**config.mk**
```make
export PLATFORM = ihp-sg13g2
export DESIGN_NAME = tc_responder
export DESIGN_NICKNAME = d
export VERILOG_FILES = /design/src/rtl/tc_responder.sv
export SDC_FILE = /design/constraint.sdc
export NUM_CORES = 1
export LEC_CHECK = 0
export ABC_AREA = 1
export BUFFER_PORTS_ARGS = -buffer_cell sg13g2_buf_2
export CELL_PAD_IN_SITES_DETAIL_PLACEMENT = 1
export CELL_PAD_IN_SITES_GLOBAL_PLACEMENT = 1
export CORE_MARGIN = 17
export CORE_UTILIZATION = 47
export CTS_BUF_LIST = sg13g2_buf_8 sg13g2_buf_16
export DETAILED_ROUTE_END_ITERATION = 7
export PLACE_DENSITY = 0.83
export SLEW_MARGIN = 20
export SYNTH_ARGS = -nofsm -noshare
export SYNTH_HDL_FRONTEND = slang
export SYNTH_SLANG_ARGS = --single-unit
```
**constraint.sdc**
```tcl
create_clock -name i_clk -period 3 [get_ports i_clk]
set_input_delay 0.45 -clock i_clk [delete_from_list [all_inputs] [get_ports i_clk]]
set_output_delay 0.45 -clock i_clk [all_outputs]
set_load 0.02 [all_outputs]
```
**src/rtl/tc_responder.sv**
```systemverilog
// ---------------------------------------------------------------------------
// tc_responder
//
// Memory-mapped timer/counter peripheral sitting behind the CPU data bus.
// It accepts single-cycle stores from the M stage, answers reads
// combinationally in the same cycle, and never stalls the pipeline.
// A four-state FSM (IDLE -> LOAD -> CNT -> INT) runs a 32-bit down-counter
// and raises an interrupt request when the count expires.
//
// Register map (word offset on i_addr):
//   0 CTRL   : [0] Enable, [2:1] Mode, [3] IM (interrupt mask), rest read 0
//   1 PRESET : 32-bit read/write reload value
//   2 COUNT  : 32-bit read-only current count
//   3 unused : reads 0, writes ignored
//
// Parameter:
//   DIV      : prescale divisor, COUNT decrements once every DIV cycles
//              spent counting (legal range 1..256)
//
// Ports:
//   i_clk    : system clock, all state changes on the rising edge
//   i_rst_n  : synchronous active-low reset
//   i_addr   : word offset (byte address bits [3:2])
//   i_we     : write strobe, one cycle per store, already address-qualified
//   i_din    : store data
//   o_dout   : read data, combinational from i_addr
//   o_irq    : interrupt request (internal flag gated by IM)
//
// Build option:
//   TC_AUTORELOAD_EN : when defined, Mode=1 auto-reloads the counter and
//                      produces a one-cycle irq pulse. When undefined,
//                      Mode=1 behaves like Mode 0 (Enable clears, sticky irq).
// ---------------------------------------------------------------------------
module tc_responder #(
  parameter int DIV = 1
) (
  input  logic        i_clk,
  input  logic        i_rst_n,
  input  logic [1:0]  i_addr,
  input  logic        i_we,
  input  logic [31:0] i_din,
  output logic [31:0] o_dout,
  output logic        o_irq
);

  typedef enum logic [1:0] {
    S_IDLE = 2'd0,
    S_LOAD = 2'd1,
    S_CNT  = 2'd2,
    S_INT  = 2'd3
  } state_t;

  // Prescaler only needs to reach DIV-1; keep at least one bit for DIV=1.
  localparam int PW = (DIV > 1) ? $clog2(DIV) : 1;
  localparam logic [PW-1:0] LAST = PW'(DIV - 1);

  state_t        r_state;
  state_t        w_state_next;

  logic          r_enable;
  logic [1:0]    r_mode;
  logic          r_im;
  logic [31:0]   r_preset;
  logic [31:0]   r_count;
  logic [PW-1:0] r_prescale;
  logic          r_irq;

  logic          w_ctrl_wr;
  logic          w_preset_wr;
  logic          w_tick;
  logic          w_count_le1;
  logic          w_reload;

  assign w_ctrl_wr   = i_we && (i_addr == 2'd0);
  assign w_preset_wr = i_we && (i_addr == 2'd1);
  assign w_tick      = (r_prescale == LAST);
  assign w_count_le1 = (r_count <= 32'd1);

  // Auto-reload is the only thing Mode=1 changes; without the option it
  // collapses onto the Mode 0 behaviour while CTRL still stores the bits.
`ifdef TC_AUTORELOAD_EN
  assign w_reload = (r_mode == 2'd1);
`else
  assign w_reload = 1'b0;
`endif

  // State register.
  always_ff @(posedge i_clk) begin
    if (!i_rst_n) begin
      r_state <= S_IDLE;
    end else begin
      r_state <= w_state_next;
    end
  end

  // Next-state logic. CNT leaves for IDLE as soon as Enable reads 0, so a
  // CTRL write clearing Enable lands on one edge and the FSM follows on the
  // next. INT always lasts exactly one cycle.
  always_comb begin
    w_state_next = r_state;
    case (r_state)
      S_IDLE: begin
        if (r_enable) begin
          w_state_next = S_LOAD;
        end
      end
      S_LOAD: begin
        w_state_next = S_CNT;
      end
      S_CNT: begin
        if (!r_enable) begin
          w_state_next = S_IDLE;
        end else if (w_tick && w_count_le1) begin
          w_state_next = S_INT;
        end
      end
      S_INT: begin
        w_state_next = S_IDLE;
      end
      default: begin
        w_state_next = S_IDLE;
      end
    endcase
  end

  // CTRL and PRESET. The INT-state Enable clear is assigned first so that a
  // bus write to CTRL in the same cycle overrides it and its Enable sticks.
  always_ff @(posedge i_clk) begin
    if (!i_rst_n) begin
      r_enable <= 1'b0;
      r_mode   <= 2'd0;
      r_im     <= 1'b0;
      r_preset <= 32'd0;
    end else begin
      if ((r_state == S_INT) && !w_reload) begin
        r_enable <= 1'b0;
      end
      if (w_ctrl_wr) begin
        r_enable <= i_din[0];
        r_mode   <= i_din[2:1];
        r_im     <= i_din[3];
      end
      if (w_preset_wr) begin
        r_preset <= i_din;
      end
    end
  end

  // COUNT and prescaler. LOAD samples the registered PRESET, so a PRESET
  // store landing on the same edge only affects the following reload.
  // The count saturates at 0 rather than wrapping.
  always_ff @(posedge i_clk) begin
    if (!i_rst_n) begin
      r_count    <= 32'd0;
      r_prescale <= '0;
    end else begin
      case (r_state)
        S_LOAD: begin
          r_count    <= r_preset;
          r_prescale <= '0;
        end
        S_CNT: begin
          if (r_enable) begin
            if (w_tick) begin
              r_prescale <= '0;
              r_count    <= w_count_le1 ? 32'd0 : (r_count - 32'd1);
            end else begin
              r_prescale <= r_prescale + PW'(1);
            end
          end
        end
        default: begin
        end
      endcase
    end
  end

  // Interrupt flag. In auto-reload mode it lives only for the INT cycle;
  // otherwise it is sticky until software touches CTRL or PRESET. Setting
  // on entry to INT is assigned last so it wins over a coincident write.
  always_ff @(posedge i_clk) begin
    if (!i_rst_n) begin
      r_irq <= 1'b0;
    end else begin
      if ((r_state == S_INT) && w_reload) begin
        r_irq <= 1'b0;
      end else if (w_ctrl_wr || w_preset_wr) begin
        r_irq <= 1'b0;
      end
      if ((r_state == S_CNT) && (w_state_next == S_INT)) begin
        r_irq <= 1'b1;
      end
    end
  end

  // Zero-latency read mux.
  always_comb begin
    o_dout = 32'd0;
    case (i_addr)
      2'd0:    o_dout = {28'd0, r_im, r_mode, r_enable};
      2'd1:    o_dout = r_preset;
      2'd2:    o_dout = r_count;
      default: o_dout = 32'd0;
    endcase
  end

  assign o_irq = r_irq & r_im;

endmodule

```
==> metrics.md, run 1 <==
| Metric | Value |
|---|---|
| Metal4 WL post-DR | 570 um |
| Crit-path max FO | 8 |
| Worst Max-Slew Pin Slew | about 0.36 ns |
| Yosys warning count | 1 |
| Fill count | 1,116 |
| Endpoint class of the critical path | output pin |
| Via count | 4,194 |
| WP data required | around 2.6 ns |
| Die Y | 160 um |
| Setup slack at placement | 0.805 ns |
| Hold_buf cts | 0 |
| Die width | ~160 um |
| Metal3 routed wirelength | just under 8 mm |
| Core box area | between 0.015 and 0.02 mm^2 |
| Post-route cell area | 0.00950 mm^2 |
| Peak Freq | 0.454 GHz |
| Skew-Pair Late Insertion Delay | 0.30 ns |
| Starting Density | 0.492 |
| Area delta synth->final | 26.9% |
| Final nets | 773 |
| Metal2 Wirelength | ~9.6 mm |
| CP Launch Type | input pin |
| Worst min path class | reg -> reg |
| RSZ-0062 raised after global routing | no |
| Setup ws final | roughly 0.8 ns |
| Yosys reg bits | 71 |
| Initial antenna violation count | 0 |
| Number of routed nets with antenna violations | 0 |
| Proportion of layout cells with a drive suffix above 1 | 0.128 |
| Largest net degree at the start of global routing | 17 |
| PortBufs | 69 |
| CTS clk-pin slew, worst paths | 0.03 ns |
| Mapped Area | ~0.0075 mm^2 |
| Routed wire length | around 18 mm |
| Clock Path Buffers | 2 |
| Post-CTS setup buffers | 0 |
| Post-DP HPWL | 13.8 mm |
| Failing checks | fanout limit |
| Setup CP Type | in -> out |
| Area leader, netlist | dfrbpq_1 |
| Netlist cell types | 24 |
| Setup tns final | 0 ns |
| DR pass1 iterations | 4 |
| Clk_skew | approximately 0.0096 ns |
| Num rows | 32 |
| Mapped Avg Cell Area | roughly 13 um^2 |
| Static Leak | 0.323 uW |
| Final setup vio count | 0 |
| Hold Fails Final Rpt | 0 |
| CTS-repair resized insts | 0 |
| Die Area | approximately 0.026 mm^2 |
| WL/cell | 24.2 um |
| Initial detailed-routing violation count | 187 |
| Drt drc | 0 |
| DP Area | 0.00871 mm^2 |
| Remaining global-route overflow | 0 |
| GPL Wtd Cong | 0.490 |
| Root Driver | buf_8 |
| Worst VDD drop | roughly 5 mV |
| Sequential-to-total area share from yosys stat | 0.464 |
| CTS tree | built |
| Outcome | finished with violations |
| Count of final max-slew check failures | 0 |
| Most frequent cells in the layout | 145 x o21ai_1, 92 x inv_1, 83 x nand2_1, 78 x a21oi_1 |
| Max cap viols | 0 |
| Total Routing Usage GR | 0.0988 |
| Ports | 70 |
| Crit path DAT | 1.75 ns |
| Cells after Synth | 565 |
| First-pass GRT wire length | 29.6 mm |
| Vias in the first global route | roughly 4,600 |
| Top cell type's share of synthesized area | 0.464 |
| Fin crit share | 0.735 |
| Via density | 5.64 |
| Max-fanout violation count | 1 |
| Uppermost layer routed | Metal4 |
| Antenna cells | 0 |
| Tmin final | 2.20 ns |
| # H-tree levels | 4 |
| Top post-synthesis cells by area | dfrbpq_1 46%, o21ai_1 18%, a21oi_1 9.4% |
| Main synth FF type | dfrbpq_1 |
| TritonCTS Buffers | 17 |
| CTS Sinks | between 70 and 80 |
| Tap Count | 0 |
| Most common cell after layout, fill and taps aside | o21ai_1 |
| Rel. slew slack | 0.855 |
| PD cells | 294 mW/mm^2 |
==> synth_stat cells (3+ instances only) <==
master,instances
a21oi_1,78
buf_1,29
buf_2,3
dfrbpq_1,71
inv_1,83
nand2_1,83
nand3_1,14
nor2_1,26
nor3_1,4
nor4_1,4
o21ai_1,145
xnor2_1,7
==> worst paths after layout <==
check,from,end,slack (ns),depth (start not counted)
worst max-delay path,i_addr[1],o_dout[14],0.80,10
worst min-delay path,r_mode[1]$_SDFFE_PN0P_,r_mode[1]$_SDFFE_PN0P_,0.30,2
worst max register to register,r_count[24]$_SDFFE_PN0P_,r_count[14]$_SDFFE_PN0P_,1.18,8
worst min register to register,r_mode[1]$_SDFFE_PN0P_,r_mode[1]$_SDFFE_PN0P_,0.30,2
==> per-stage QoR <==
| stage | cells | total power, uW | util | hold slack (ns) |
|---|---|---|---|---|
| 2_1_floorplan | 635 | 1550 | - | 0.265 |
| 3_3_place_gp | 717 | 1630 | 0.572 | 0.278 |
| 3_5_place_dp | 717 | 1640 | 0.572 | 0.293 |
| 4_1_cts | 743 | 2800 | 0.625 | 0.302 |
| 5_1_grt | 743 | 2890 | 0.625 | 0.291 |
| 6_report | 743 | 2790 | 0.625 | 0.300 |
==> registers in the layout, summed over array words and instances, names as in the netlist <==
signal    flops
r_enable      1
r_count      32
r_mode        2
r_preset     32
r_im          1
r_state       2
r_irq         1
==> cells by family (layout without fill, tap and decap cells) <==
kind of cell	count (synthesis)	after routing	synth area share
compound gates	224	224	0.272
xor+xnor	7	7	0.0136
other cells	1	71	0.000969
simple gates	144	144	0.153
buf+inv	118	226	0.0959
flops	71	71	0.464
==> final cells by class <==
| type | instances | area (um^2) | area share |
|---|---|---|---|
| clock inverters | 9 | 49.0 | 0.00515 |
| repair buffers | 115 | 960 | 0.101 |
| tie cells | 71 | 515 | 0.0542 |
| flip-flops and latches | 71 | 3480 | 0.366 |
| multi-input cells | 375 | 3290 | 0.346 |
| clock buffers | 17 | 749 | 0.0788 |
| inverters | 85 | 466 | 0.0491 |
==> routing by layer <==
layer | GRT usage | up-vias
Metal1 | - | 2192
Metal2 | 0.254 | 1918
Metal3 | 0.152 | 84
Metal4 | 0.00141 | 0
Metal5 | 0 | -
==> power by group <==
part,internal (uW),switching (uW)
Clock,806,350
Sequential,1330,24.5
Combinational,92.0,186
==> critical path: stages <==
cell     delay [ns]
buf_2          0.07
inv_1          0.04
nand2_1        0.23
inv_1          0.18
buf_1          0.16
buf_1          0.16
buf_1          0.20
nand2_1        0.09
o21ai_1        0.05
buf_2          0.13
Power figures use the tool's default switching activity.
==> run 2: changes to the inputs <==
--- a/config.mk
+++ b/config.mk
@@ -10,10 +10,10 @@
 export CELL_PAD_IN_SITES_DETAIL_PLACEMENT = 1
 export CELL_PAD_IN_SITES_GLOBAL_PLACEMENT = 1
 export CORE_MARGIN = 17
-export CORE_UTILIZATION = 47
+export CORE_UTILIZATION = 40
 export CTS_BUF_LIST = sg13g2_buf_8 sg13g2_buf_16
 export DETAILED_ROUTE_END_ITERATION = 7
-export PLACE_DENSITY = 0.83
+export PLACE_DENSITY = 0.75
 export SLEW_MARGIN = 20
 export SYNTH_ARGS = -nofsm -noshare
 export SYNTH_HDL_FRONTEND = slang
==> constraint.sdc (replaced) <==
create_clock -name i_clk -period 2 [get_ports i_clk]
set_input_delay 0.3 -clock i_clk [delete_from_list [all_inputs] [get_ports i_clk]]
set_output_delay 0.3 -clock i_clk [all_outputs]
set_load 0.02 [all_outputs]
==> metrics.md, run 2 (synthesized netlist as in run 1, its figures left out) <==
| Metric | Value |
|---|---|
| Outcome | finished with violations |
| Failing checks | fanout limit |
| Max cap viols | 0 |
| Tmin final | 1.67 ns |
| Metal2 GRT Util | 0.227 |
| Initial antenna violation count | 0 |
| CTS Sinks | 71 |
| Clk_skew | just over 0.005 ns |
| GRT busiest layer | Metal2 |
| Peak Freq | 0.599 GHz |
| Setup CP Type | reg -> reg |
| PD cells | 439 mW/mm^2 |
| Total Routing Usage GR | 0.0868 |
| GR Util Metal3 | 0.130 |
| Int Power | 3350 uW |
| DR pass1 iterations | 5 |
| Starting Density | 0.415 |
| Final nets | 777 |
| Fin crit share | 0.834 |
| WP data required | 2.17 ns |
| Static Leak | 0.500 uW |
| Via count | about 4,200 |
| Fill count | 1,345 |
| Largest net degree at the start of global routing | 17 |
| Post-CTS setup buffers | 0 |
| Crit-path max FO | 8 |
| Metal4 usage | 0.000779 |
| Clock Path Buffers | 2 |
| Tap Count | 0 |
| Post-DP HPWL | 14.0 mm |
| Register area | 0.00348 mm^2 |
| Sw frac | 0.201 |
| Biggest regs | r_count: 32 flops, r_preset: 32 flops |
| Max-fanout violation count | 1 |
| Count of final max-slew check failures | 0 |
| RSZ-0062 raised after global routing | no |
| Sw Pwr | 841 uW |
| Die width | between 150 and 200 um |
| Antenna cells | 0 |
| WL/cell | 24.3 um |
| Most common cell after layout, fill and taps aside | o21ai_1 |
| Remaining global-route overflow | 0 |
| CTS tree | built |
| Most frequent cells in the layout | 145 x o21ai_1, 92 x inv_1, 83 x nand2_1, 78 x a21oi_1, 74 x buf_2 |
| Routed wire length | 18.2 mm |
| CTS clk-pin slew, worst paths | 0.03 ns |
| First-pass GRT wire length | 28.9 mm |
| Vias in the first global route | 4,456 |
| FF-to-FF setup slack | ~0.33 ns |
| CTS-repair resized insts | 0 |
| Clock share of power | 0.414 |
| Hold depth | 3 |
| Area delta synth->final | 27.4% |
| Worst VDD drop | around 9.3 mV |
| Critical R2R Launch | r_count[24]$_SDFFE_PN0P_ |
| Rel. slew slack | 0.868 |
| Reg power frac | 0.486 |
| Number of routed nets with antenna violations | 0 |
| Worst min path class | in -> reg |
| Ports | 70 |
| Root Driver | buf_8 |
| # H-tree levels | 4 |
| Hold_buf cts | 0 |
| Via density | 5.56 |
| Initial detailed-routing violation count | roughly 130 |
| GPL Wtd Cong | 0.489 |
| Hold Fails Final Rpt | 0 |
| Die Area | 0.0292 mm^2 |
| Crit path DAT | about 1.8 ns |
| TritonCTS Buffers | 17 |
| Die Y | 171 um |
| Total power | 4190 uW |
| Combinational Power Share | 0.100 |
| Setup tns final | 0 ns |
| Endpoint class of the critical path | register |
| Skew-Pair Late Insertion Delay | 0.29 ns |
| Drt drc | 0 |
| CP Launch Type | register |
| HP Start | i_din[4] |
| R2R Path End | r_count[19]$_SDFFE_PN0P_ |
| R2R depth | 7 |
| Multi-input logic area | approximately 0.0033 mm^2 |
| Final setup vio count | 0 |
| Num rows | 35 |
| Core box area | 0.0180 mm^2 |
| Worst Max-Slew Pin Slew | about 0.33 ns |
| PortBufs | 69 |
| Hold_ws | about 0.17 ns |
| Proportion of layout cells with a drive suffix above 1 | 0.134 |
| Hold Path End | r_preset[4]$_SDFFE_PN0P_ |
-- run 2: cell count changes in the layout (fill, tap and decap cells not counted) --
cell | before | now
buf_1 | 46 | 45
buf_2 | 69 | 74
-- run 2: worst max path at each step --
| stage | startpoint | end | cells after the start |
|---|---|---|---|
| 6_report | r_count[24]$_SDFFE_PN0P_ | r_count[19]$_SDFFE_PN0P_ | 7 |
| 5_1_grt | r_count[24]$_SDFFE_PN0P_ | r_count[19]$_SDFFE_PN0P_ | 7 |
| 4_1_cts | r_count[24]$_SDFFE_PN0P_ | r_count[19]$_SDFFE_PN0P_ | 7 |
| 3_5_place_dp | r_count[24]$_SDFFE_PN0P_ | r_count[19]$_SDFFE_PN0P_ | 7 |
| 3_3_place_gp | i_addr[1] | o_dout[12] | 9 |
| 2_1_floorplan | i_addr[1] | o_dout[10] | 6 |
-- run 2: worst max-delay path, stage by stage, from the launching register on --
cell	delay [ns]
dfrbpq_1	0.22
nor4_1	0.31
nand3_1	0.19
nor2_1	0.19
a21oi_1	0.27
buf_1	0.20
o21ai_1	0.07
a21oi_1	0.08
-- run 2: metal layers --
metal,part of all wire,routed length (um),vias up
Metal1,-,-,2206
Metal2,0.56,10200,1893
Metal3,0.42,7660,55
Metal4,0.019,344,0
Metal5,0,0,-
-- run 2: through the flow --
stage / setup slack, ns / cells / util / instance area [um^2]
final: 0.332 / 747 / 0.529 / 9540
after global routing: 0.149 / 747 / 0.529 / 9540
after CTS: 0.301 / 747 / 0.529 / 9540
after detailed placement: 0.350 / 721 / 0.485 / 8740
after global placement: 0.353 / 721 / 0.485 / 8740
after floorplan: 0.719 / 635 / - / 8000
-- run 2: final cells by class --
type                            instances  share of cell area
Clock buffer                           17              0.0785
Multi-Input combinational cell        375               0.344
Timing Repair Buffer                  119               0.105
Tie cell                               71              0.0540
Sequential cell                        71               0.365
Clock inverter                          9             0.00513
Inverter                               85              0.0489
-- run 2: power by group through the flow --
stage | clock (uW) | sequential (uW) | combinational (uW)
after floorplan | 0 | 2040 | 285
after global placement | 0 | 2050 | 402
after detailed placement | 0 | 2050 | 410
after CTS | 1760 | 2040 | 417
after global routing | 1820 | 2040 | 472
final | 1740 | 2040 | 419
==> run 3: changes to the inputs <==
==> constraint.sdc (replaced) <==
create_clock -name i_clk -period 1.5 [get_ports i_clk]
set_input_delay 0.225 -clock i_clk [delete_from_list [all_inputs] [get_ports i_clk]]
set_output_delay 0.225 -clock i_clk [all_outputs]
set_load 0.02 [all_outputs]
==> metrics.md, run 3 (synthesized netlist as in run 1, its figures left out) <==
| Metric | Value |
|---|---|
| Proportion of layout cells with a drive suffix above 1 | 0.147 |
| Hold depth | 3 |
| Starting Density | 0.415 |
| Worst VDD drop | 6.15 mV |
| Tap Count | 0 |
| Most common cell after layout, fill and taps aside | o21ai_1 |
| Area delta synth->final | 30.5% |
| Max-fanout violation count | 1 |
| Biggest regs | r_count: 32 flops, r_preset: 32 flops |
| Core box area | roughly 0.018 mm^2 |
| Total Routing Usage GR | 0.0889 |
| Critical-path cell list | nor4_1 > nand3_1 > nor2_1 > a21oi_2 > buf_2 > buf_4 > o21ai_1 > a21oi_1 |
| Outcome | finished with violations |
| Final nets | 798 |
| Tmin final | 1.40 ns |
| Ports | 70 |
| Most frequent cells in the layout | 145 x o21ai_1, 92 x inv_1, 82 x nand2_1, 77 x a21oi_1, 76 x buf_2 |
| PD cells | 576 mW/mm^2 |
| First-pass GRT wire length | just under 30 mm |
| Rel. slew slack | 0.894 |
| Skew-Pair Late Insertion Delay | 0.30 ns |
| Hold Path End | r_preset[8]$_SDFFE_PN0P_ |
| WL/cell | 24.4 um |
| CTS clk-pin slew, worst paths | 0.03 ns |
| Setup tns final | 0 ns |
| FF-to-FF setup slack | 0.1 ns |
| Worst min path class | in -> reg |
| Count of final max-slew check failures | 0 |
| Die Area | 0.0292 mm^2 |
| Static Leak | 0.488 uW |
| # H-tree levels | 4 |
| Crit path DAT | 1.57 ns |
| GPL Wtd Cong | 0.490 |
| Remaining global-route overflow | 0 |
| Antenna cells | 0 |
| Vias in the first global route | 4,540 |
| Final setup vio count | 0 |
| WP data required | 1.66 ns |
| Setup CP Type | reg -> reg |
| Endpoint class of the critical path | register |
| Clk_skew | just under 0.01 ns |
| Number of routed nets with antenna violations | 0 |
| PortBufs | 69 |
| Post-DP HPWL | 14.8 mm |
| Critical Path Max Stage Delay | 0.21 ns |
| CP Launch Type | register |
| Initial antenna violation count | 0 |
| Peak Freq | 0.713 GHz |
| Num rows | 35 |
| CTS Sinks | 71 |
| TritonCTS Buffers | 17 |
| Die width | about 170 um |
| Drt drc | 0 |
| RSZ-0062 raised after global routing | no |
| Die Y | between 150 and 200 um |
| R2R depth | 8 |
| Root Driver | buf_8 |
| Critical R2R Launch | r_count[26]$_SDFFE_PN0P_ |
| Max cap viols | 0 |
| DP Area | 0.00891 mm^2 |
| Worst Max-Slew Pin Slew | between 0.2 and 0.3 ns |
| CTS tree | built |
| DR pass1 iterations | 5 |
| HP Start | i_din[8] |
| Post-route cell area | 0.00978 mm^2 |
| Largest net degree at the start of global routing | 17 |
| Crit-path max FO | 8 |
| Clock Path Buffers | 2 |
| Fin crit share | 0.935 |
| Via count | 4,281 |
| Initial detailed-routing violation count | 178 |
| Failing checks | fanout limit |
| Hold Fails Final Rpt | 0 |
| Crit-path slowest cell | dfrbpq_1 |
| Routed wire length | 18.7 mm |
| R2R Path End | r_count[9]$_SDFFE_PN0P_ |
| Via density | around 5.6 |
## run 3: cell count changes in the layout (fill, tap and decap cells not counted), moves of 2 or more
cell | before | now
buf_2 | 74 | 76
nor2_2 | 2 | 4
nor3_2 | 2 | 4
nor3_1 | 4 | 2
nor2_1 | 26 | 24
buf_1 | 45 | 60
buf_4 | 0 | 3
## run 3: report_power, final
group	internal [uW]	switching (uW)	total, uW
sequential	2670	46.3	2720
clock	1610	691	2300
combinational	220	394	614
## run 3: metrics by stage
| step | hold slack (ns) | utilization | power [uW] | cells | setup slack, ns |
|---|---|---|---|---|---|
| floorplan | 0.265 | - | 3100 | 635 | 0.238 |
| global placement | 0.276 | 0.494 | 3290 | 738 | 0.0752 |
| detailed placement | 0.281 | 0.494 | 3310 | 738 | -0.0330 |
| CTS | 0.0757 | 0.539 | 5640 | 764 | 0.0287 |
| global route | 0.0593 | 0.542 | 5830 | 768 | 0.00270 |
| finish | 0.0943 | 0.542 | 5630 | 768 | 0.0976 |
## run 3: routing by layer
layer	routed length, um	up-vias	track usage
Metal2	10700	1972	0.233
Metal5	6	-	0
Metal3	7710	58	0.133
Metal4	353	2	0.00140
Metal1	-	2249	-
## run 3: cell type report
class	instances	area (um^2)
tie	71	515
inverter	85	466
multi-input combinational	375	3330
sequential	71	3480
fill	1326	8260
clock inverter	9	49.0
timing repair buffer	140	1190
clock buffer	17	749
## run 3: worst max-delay path by stage
stage                                  start                        to  slack, ns
floorplan            r_count[0]$_SDFFE_PN0P_  r_count[28]$_SDFFE_PN0P_       0.24
global placement     r_count[1]$_SDFFE_PN0P_   r_count[9]$_SDFFE_PN0P_       0.08
detailed placement   r_count[1]$_SDFFE_PN0P_   r_count[9]$_SDFFE_PN0P_      -0.03
CTS                 r_count[12]$_SDFFE_PN0P_   r_count[9]$_SDFFE_PN0P_       0.03
global route        r_count[24]$_SDFFE_PN0P_  r_count[15]$_SDFFE_PN0P_      0.003
finish              r_count[26]$_SDFFE_PN0P_   r_count[9]$_SDFFE_PN0P_        0.1
## run 3: what timing repair did
| item | in CTS | in global routing |
|---|---|---|
| setup buffers | 0 | 4 |
| hold buffers | 0 | 0 |
| resized for setup | 1 | 6 |
| endpoints found under the setup margin | 22 | 28 |
| pin swaps | 0 | 3 |
## run 3: critical path: cells and delay by family (launching register included)
family / cells / cell delay [ns]
AND/OR/NAND/NOR: 3 / 0.56
AO/OA/AOI/OAI: 3 / 0.28
buffers and inverters: 2 / 0.23
flip-flops: 1 / 0.21
